$ cat src/rtl/uart_pkg.sv
`default_nettype none
// ============================================================================
// Module      : uart_pkg
// Description : Shared UART definitions: transmitter FSM state encoding and
//               the board default bit period (27 MHz clock, 115200 baud).
//               Also used by the existing receiver.
// Revision    : 1.0 - initial release
// ============================================================================
package uart_pkg;

    // Clock cycles per bit: 27_000_000 / 115200 = 234 (integer division).
    localparam int DEFAULT_BAUDRATE_CNT = 27_000_000 / 115200;

    typedef enum logic [1:0] {
        ST_IDLE  = 2'd0,
        ST_START = 2'd1,
        ST_DATA  = 2'd2,
        ST_STOP  = 2'd3
    } tx_state_t;

endpackage : uart_pkg
`default_nettype wire

$ cat src/rtl/uart_tx_serializer.sv
`default_nettype none
// ============================================================================
// Module      : uart_tx_serializer
// Description : 8N1 serializer, LSB first. A byte is accepted on the edge where
//               load is high in IDLE; the start bit appears on the following
//               cycle. Each bit lasts BAUDRATE_CNT cycles.
// Ports       : clk, rst_n (async, active-low)
//               load  - accept data this cycle (honoured only in IDLE)
//               data  - byte to transmit
//               busy  - frame in flight (START..STOP)
//               done  - one-cycle pulse on the last cycle of the stop bit
//               tx    - registered serial line, idle high
// Revision    : 1.0 - initial release
// ============================================================================
module uart_tx_serializer
    import uart_pkg::*;
#(
    parameter int BAUDRATE_CNT = DEFAULT_BAUDRATE_CNT
) (
    input  logic       clk,
    input  logic       rst_n,
    input  logic       load,
    input  logic [7:0] data,
    output logic       busy,
    output logic       done,
    output logic       tx
);

    localparam int              CW        = $clog2(BAUDRATE_CNT);
    localparam logic [CW-1:0]   BAUD_LAST = CW'(BAUDRATE_CNT - 1);

    tx_state_t     state, state_n;
    logic [CW-1:0] baud_cnt, baud_cnt_n;
    logic [2:0]    bit_idx, bit_idx_n;
    logic [7:0]    shift, shift_n;
    logic          tx_n;
    logic          bit_end;

    assign bit_end = (baud_cnt == BAUD_LAST);
    assign busy    = (state != ST_IDLE);
    assign done    = (state == ST_STOP) && bit_end;

    always_ff @(posedge clk or negedge rst_n) begin
        if (!rst_n) begin
            state    <= ST_IDLE;
            baud_cnt <= '0;
            bit_idx  <= '0;
            shift    <= '0;
            tx       <= 1'b1;
        end else begin
            state    <= state_n;
            baud_cnt <= baud_cnt_n;
            bit_idx  <= bit_idx_n;
            shift    <= shift_n;
            tx       <= tx_n;
        end
    end

    // tx_n is the line level for the *next* cycle, so the registered line
    // follows the state register without an extra cycle of latency.
    always_comb begin
        state_n    = state;
        baud_cnt_n = baud_cnt;
        bit_idx_n  = bit_idx;
        shift_n    = shift;
        tx_n       = 1'b1;

        case (state)
            ST_IDLE: begin
                baud_cnt_n = '0;
                bit_idx_n  = '0;
                if (load) begin
                    state_n = ST_START;
                    shift_n = data;
                    tx_n    = 1'b0;
                end
            end

            ST_START: begin
                tx_n = 1'b0;
                if (bit_end) begin
                    state_n    = ST_DATA;
                    baud_cnt_n = '0;
                    bit_idx_n  = '0;
                    tx_n       = shift[0];
                end else begin
                    baud_cnt_n = baud_cnt + CW'(1);
                end
            end

            ST_DATA: begin
                tx_n = shift[0];
                if (bit_end) begin
                    baud_cnt_n = '0;
                    shift_n    = {1'b0, shift[7:1]};
                    bit_idx_n  = bit_idx + 3'd1;
                    if (bit_idx == 3'd7) begin
                        state_n = ST_STOP;
                        tx_n    = 1'b1;
                    end else begin
                        tx_n    = shift[1];
                    end
                end else begin
                    baud_cnt_n = baud_cnt + CW'(1);
                end
            end

            ST_STOP: begin
                tx_n = 1'b1;
                if (bit_end) begin
                    state_n    = ST_IDLE;
                    baud_cnt_n = '0;
                end else begin
                    baud_cnt_n = baud_cnt + CW'(1);
                end
            end

            default: begin
                state_n = ST_IDLE;
            end
        endcase
    end

endmodule : uart_tx_serializer
`default_nettype wire

$ cat src/rtl/uart_tx_arbiter.sv
`default_nettype none
// ============================================================================
// Module      : uart_tx_arbiter
// Description : Round-robin arbiter sharing one 8N1 UART transmitter between
//               two byte requesters with valid/ready handshakes.
// Ports       : clk, rst_n (async, active-low)
//               req_valid[1:0] - requester i has a byte pending
//               req_data0/1    - bytes from requesters 0 and 1
//               req_ready[1:0] - one-hot accept strobe (IDLE only)
//               uart_tx        - serial line, idle high, registered
//               busy           - frame in flight
//               grant_id       - requester owning the current/last frame
//               frame_done     - pulse on the last stop-bit cycle
// Revision    : 1.0 - initial release
// ============================================================================
module uart_tx_arbiter
    import uart_pkg::*;
#(
    parameter int BAUDRATE_CNT = DEFAULT_BAUDRATE_CNT
) (
    input  logic       clk,
    input  logic       rst_n,
    input  logic [1:0] req_valid,
    input  logic [7:0] req_data0,
    input  logic [7:0] req_data1,
    output logic [1:0] req_ready,
    output logic       uart_tx,
    output logic       busy,
    output logic       grant_id,
    output logic       frame_done
);

    logic       ptr;
    logic       winner;
    logic       load;
    logic [7:0] win_data;

    // ptr names the preferred requester; the other one wins only when the
    // preferred one has nothing pending.
    always_comb begin
        winner = ptr ? req_valid[1] : ~req_valid[0];
    end

    // Gating with rst_n keeps ready low while reset is held even though the
    // serializer already sits in IDLE.
    assign load     = (|req_valid) && !busy && rst_n;
    assign win_data = winner ? req_data1 : req_data0;

    always_comb begin
        req_ready = 2'b00;
        if (load) begin
            req_ready = winner ? 2'b10 : 2'b01;
        end
    end

    always_ff @(posedge clk or negedge rst_n) begin
        if (!rst_n) begin
            ptr      <= 1'b0;
            grant_id <= 1'b0;
        end else if (load) begin
            grant_id <= winner;
            ptr      <= ~winner;
        end
    end

    uart_tx_serializer #(
        .BAUDRATE_CNT (BAUDRATE_CNT)
    ) u_serializer (
        .clk   (clk),
        .rst_n (rst_n),
        .load  (load),
        .data  (win_data),
        .busy  (busy),
        .done  (frame_done),
        .tx    (uart_tx)
    );

endmodule : uart_tx_arbiter
`default_nettype wire

$ cat config.mk
export PLATFORM = ihp-sg13g2
export DESIGN_NAME = uart_tx_arbiter
export DESIGN_NICKNAME = d
export VERILOG_FILES = /design/src/rtl/uart_pkg.sv /design/src/rtl/uart_tx_serializer.sv /design/src/rtl/uart_tx_arbiter.sv
export SDC_FILE = /design/constraint.sdc
export NUM_CORES = 1
export LEC_CHECK = 0
export BUFFER_PORTS_ARGS = -buffer_cell sg13g2_buf_1
export CAP_MARGIN = 20
export CELL_PAD_IN_SITES_DETAIL_PLACEMENT = 1
export CELL_PAD_IN_SITES_GLOBAL_PLACEMENT = 2
export CORE_MARGIN = 20
export CORE_UTILIZATION = 39
export CTS_CLUSTER_DIAMETER = 100
export DETAILED_ROUTE_END_ITERATION = 8
export PLACE_DENSITY = 0.94
export SYNTH_ARGS = -nofsm -noshare
export SYNTH_HDL_FRONTEND = slang
export SYNTH_SLANG_ARGS = --single-unit
export TNS_END_PERCENT = 50
$ cat constraint.sdc
create_clock -name clk -period 1.6 [get_ports clk]
set_input_delay 0.16 -clock clk [delete_from_list [all_inputs] [get_ports clk]]
set_output_delay 0.16 -clock clk [all_outputs]
set_load 0.005 [all_outputs]
### Yosys cells after proc, flatten, opt, wreduce, memory -nomap -nowiden

Index checks and enable logic that the tools add are counted.

* register bits: 24
* bits in latches: 0
* RAM bits: 0
* bits in read-only memories: 0
* logic and storage cells: 57
* memories: 0

* $add $sub $neg: 2
* multiply operators: 0
* div/mod/pow operators: 0
* $lt $le $gt $ge: 0
* eq/ne operators: 10
* shifts and indexed selects: 0
* muxes and demuxes: 23
* bitwise logic cells: 2
* reduce and logical (&&, ||, !) cells: 13

Operator list (count)
* $mux 8: 4
* $pmux 8 s2: 2
* $mux 2: 7
* $pmux 3 s3: 1
* $add 8x1->8 const B: 1
* $eq 8x8->1 const B: 1
* $ne 2x1->1 const B: 4
* $pmux 2 s4: 1
* $mux 3: 2
* $reduce_and 3->1: 2
* $mux 1: 5
* $reduce_and 5->1: 1
* $eq 2x2->1 const B: 2
* $pmux 1 s4: 1
* $reduce_bool 2->1: 2
* $add 3x1->3 const B: 1
* $eq 3x3->1 const B: 1
* $logic_and 1x1->1: 3
* $reduce_bool 3->1: 1
* $reduce_or 3->1: 1
* $eq 2x1->1 const B: 1
* $logic_not 2->1: 1
* $ne 2x2->1 const B: 1
* $not 1->1: 2
* other kinds (2): 2

### Logic depth before layout (Yosys ltp)

* word-level depth: 6
* gate-level depth with buffers: 6
* depth with buffers taken out: 4

### Modules after synthesis

A second synthesis with hierarchy kept.

* cells, all modules: 146
* area total of the unflattened synthesis: 2402.2 um^2

By module, submodules not included
* uart_tx_serializer: times used 1, cells each 123, area an instance 2028.5 um^2
* uart_tx_arbiter: times used 1, cells each 23, area an instance 373.7 um^2

### Least setup slack after synthesis

No wires, ideal clock.

* path kind: register -> register
* start: register u_serializer.baud_cnt[0]
* end: register u_serializer.bit_idx[1]
* arrival: 0.846 ns
* required time: 1.481 ns
* setup slack: 0.635 ns
* stages on the path, launching flop included: 5
* path buffers: 0
* clock period less this slack: 0.965 ns
* path through: dfrbpq_1 and4_2 nand3_1 or4_1 nand3_1

* cells in the longest elaborated chain, start to end: 3
* elaborated cells on any way between the ends: 4
* those cells by class: eq/ne: 3; reduce/logical: 1

RTL lines
* from (decl): line uart_tx_serializer.sv:33 `logic [CW-1:0] baud_cnt, baud_cnt_n;`
* from (signal assigned): line uart_tx_serializer.sv:52 `baud_cnt <= baud_cnt_n;`
* $eq 8x8->1 (*): line uart_tx_serializer.sv:39 `assign bit_end = (baud_cnt == BAUD_LAST);`
* $ne 2x1->1 (no line)
* $reduce_and 3->1 (no line) (*)
* to (signal assigned): line uart_tx_serializer.sv:53 `bit_idx <= bit_idx_n;`
* to (decl): line uart_tx_serializer.sv:34 `logic [2:0] bit_idx, bit_idx_n;`

Every way passes the cells marked *; elsewhere a longest branch is shown, timed or not.
A chain may end at the register's enable or synchronous reset.

### Worst setup path after layout

* start: register u_serializer.state[1]
* end: register u_serializer.shift[6]

* cells in the longest elaborated chain, start to end: 6
* elaborated cells on any way between the ends: 11
* those cells by class: eq/ne: 3; mux: 1; reduce/logical: 7

RTL lines
* from (decl): line uart_tx_serializer.sv:32 `tx_state_t state, state_n;`
* from (signal assigned): line uart_tx_serializer.sv:51 `state <= state_n;`
* $reduce_bool 2->1: line uart_tx_serializer.sv:40 `assign busy = (state != ST_IDLE);`
* $logic_not 1->1: line uart_tx_arbiter.sv:46 `assign load = (|req_valid) && !busy && rst_n;`
* $logic_and 1x1->1 (2 in series): line uart_tx_arbiter.sv:46
* $ne 2x2->1 (no line)
* $reduce_and 3->1 (no line)
* to (signal assigned): line uart_tx_serializer.sv:54 `shift <= shift_n;`
* to (decl): line uart_tx_serializer.sv:35 `logic [7:0] shift, shift_n;`

Parallel ways exist; a longest one is shown, timed or not.

==> qor.yml <==
synth:
  yosysWarnings: 1
  ys_types: 26
  synth_area_um2: 2484
  ys_seq_elements: 24
  synth_fp_nets: 181
  syn_inst: 161
  yosysSeqAreaShare_pct: 47.33
  avgSynthCellArea_um2: 15.43
power:
  p_seq_share_pct: 73.5
  p_sw_share_pct: 13.89
  p_int_w: 0.0008934
  ir_worst_vdd_v: 0.001796
  power_frac_comb_pct: 3.4
  power_switching_w: 0.0001442
  leakage_nw: 193.8
  p_per_area_nw_per_um2: 379.3
  p_clk_share_pct: 23.1
worst_setup_path:
  rrSetupSlack_ns: 0.23
  rr_endpoint: "u_serializer.shift[6]"
  endpoint_kind: "flop"
  worstPathArrival_ns: 1.43
  critPathMaxFanout: 8
  startpoint: "u_serializer.state[1]"
  endpoint: "u_serializer.shift[6]"
  cp.required_ns: 1.66
  cp-start-kind: "flop"
  r2r_start: "u_serializer.state[1]"
  r2r_cells: 4
  crit_type: "reg2reg"
die:
  start_util_pct: 41.48
  tap_cells: 0
  boundaryPins: 26
  dieArea_um2: 14350
  rows: 20
  coreArea_um2: 5988
  die_w_um: 119.8
  die_h_um: 119.8
clock_tree:
  cts_buffer_depth: 2
  clock_latency_ns: 0.19
  root_buffer: "buf_4"
  h-tree-depth: 2
  cts_sinks: 24
  holdBufCountCts: 0
  cts_setup_buffers: 0
  cts_buffers: 5
  clk_pin_slew_ns: 0.04
  cts_tree: "built"
  post_cts_resized: 0
route:
  dr_wl_metal4_um: 54
  routed.top_layer: "Metal4"
  ant_nets: 0
  vias_per_cell: 6.124
  drt_iter0_markers: 42
  wl_metal2_um: 2742
  drc_errors: 0
  vias: 1188
  drt-pass1-iter-count: 4
  wl_per_cell_um: 24.11
  drt-total-wl_um: 4678
  wl_metal3_um: 1881
timing:
  drv_slew: 0
  clock_skew_ns: 0.003026
  fin_crit_ns: 1.370
  worst_pin_slew_ns: 0.4577
  holdWs_ns: 0.1739
  rsz0062_at_grt: "false"
  max_freq_mhz: 730.1
  slew_headroom_pct: 81.75
  hold_violations: 0
  period_share_pct: 85.61
  finalSetupViolations: 0
  final.setup.tns_ns: 0
  drv_fanout: 0
global_route:
  grt_pass1_vias: 1223
  grt_antenna_before_repair: 0
  grt.overflow.total: 0
  grt_max_degree: 9
  grt_usage_pct: 4.679
  grt_pass1_wl_um: 7509
place:
  dp_hpwl_um: 3818
  port_buffers: 25
  globalplace.congestion: 0.4921
final_layout:
  antenna_cells: 0
  drive_gt1_share_pct: 5.155
  layout.nets: 216
  area_growth_syn_to_layout_pct: 10.15
  final_util_pct: 45.70
run:
  drv_cap: 0
status:
  outcome: "completed"
worst_hold_path:
  min_path_type: "in2reg"
## cells by family (layout without fill, tap and decap cells)
logic type                count (synthesis)  after routing  share of synthesized area [%]
DFF                                      24             24                          47.33
xor gates and xnor gates                  8              8                          4.675
and+or+nand+nor                          80             80                          30.24
AOI/OAI and AO/OA                        25             25                          9.423
buffers and inverters                    21             54                          6.063
muxes                                     3              3                          2.264
## per-layer routing
layer,global-route usage [%],vias to the layer above
Metal5,0,-
Metal4,0,0
Metal3,6.907,11
Metal2,12.55,542
Metal1,-,635
## final cells by class
class,count,area (µm²)
inverter,14,76.20
sequential,24,1176
multi-input combinational,116,1158
fill,438,3251
timing repair buffer,35,254.0
clock buffer,5,72.58
## metrics by stage
| stage | cell area [µm²] | setup WS, ns | instances | power [W] |
|---|---|---|---|---|
| floorplan | 2484 | 0.6346 | 161 | 0.0007859 |
| global placement | 2664 | 0.4527 | 189 | 0.0008063 |
| detailed placement | 2664 | 0.2882 | 189 | 0.0008081 |
| CTS | 2736 | 0.2395 | 194 | 0.001042 |
| global route | 2736 | 0.1242 | 194 | 0.001063 |
| finish | 2736 | 0.2303 | 194 | 0.001038 |
## sequential cells by signal, indices dropped and copies added (netlist names)
name and cells:
grant_id 1, ptr 1, u_serializer.baud_cnt 8, u_serializer.bit_idx 3, u_serializer.shift 8, u_serializer.state 2, u_serializer.tx 1
## critical path, cell delays in order, from the launching register on
cell,delay [ns]
dfrbpq_1,0.25
nor2b_1,0.24
nand4_1,0.46
nand3_1,0.16
nand3_1,0.12
## synth_stat cells (all sizes together)
cell / n / area share (%)
nand2: 16 / 4.7
a21o: 2 / 1.0
dfrbpq: 24 / 47
nand4: 5 / 2.2
and4: 3 / 1.8
or2: 1 / 0.37
xnor2: 3 / 1.8
and2: 3 / 1.1
buf: 7 / 3.0
a21oi: 11 / 4.0
mux2: 3 / 2.3
nand3: 23 / 8.4
inv: 14 / 3.1
o21ai: 12 / 4.4
nand2b: 4 / 1.5
nor2b: 3 / 1.2
or4: 1 / 0.58
nor2: 12 / 3.8
xor2: 5 / 2.9
and3: 9 / 4.6
## power by group through the flow
stage / Clock (W) / Sequential, W / Combinational, W
final: 0.000239 / 0.000763 / 0.0000355
after global routing: 0.000262 / 0.000762 / 0.0000393
after CTS: 0.000244 / 0.000763 / 0.0000359
after detailed placement: 0 / 0.000772 / 0.0000361
after global placement: 0 / 0.000772 / 0.0000343
after floorplan: 0 / 0.000773 / 0.0000133
## placed cells by master (no fill, tap or decap)
cell       n
a21o_1     2
a21oi_1   11
and2_1     3
and3_1     9
and4_1     2
and4_2     1
buf_1     35
buf_4      5
dfrbpq_1  24
inv_1     14
mux2_1     2
mux2_2     1
nand2_1   16
nand2b_1   4
nand3_1   23
nand4_1    5
nor2_1    10
nor2_2     2
nor2b_1    2
nor2b_2    1
o21ai_1   12
or2_1      1
or4_1      1
xnor2_1    3
xor2_1     5
## how the worst min path moves through the flow
stage	end	start	slack, ns	cells past startpoint
3_3_place_gp	u_serializer.shift[7]	u_serializer.shift[7]	0.28	2
5_1_grt	u_serializer.shift[7]	req_data1[7]	0.19	3
2_1_floorplan	grant_id	rst_n	0.26	0
4_1_cts	u_serializer.shift[7]	req_data1[7]	0.17	3
3_5_place_dp	u_serializer.shift[7]	u_serializer.shift[7]	0.29	2
6_report	u_serializer.shift[7]	req_data1[7]	0.17	3
(Power assumes the default switching activity.)
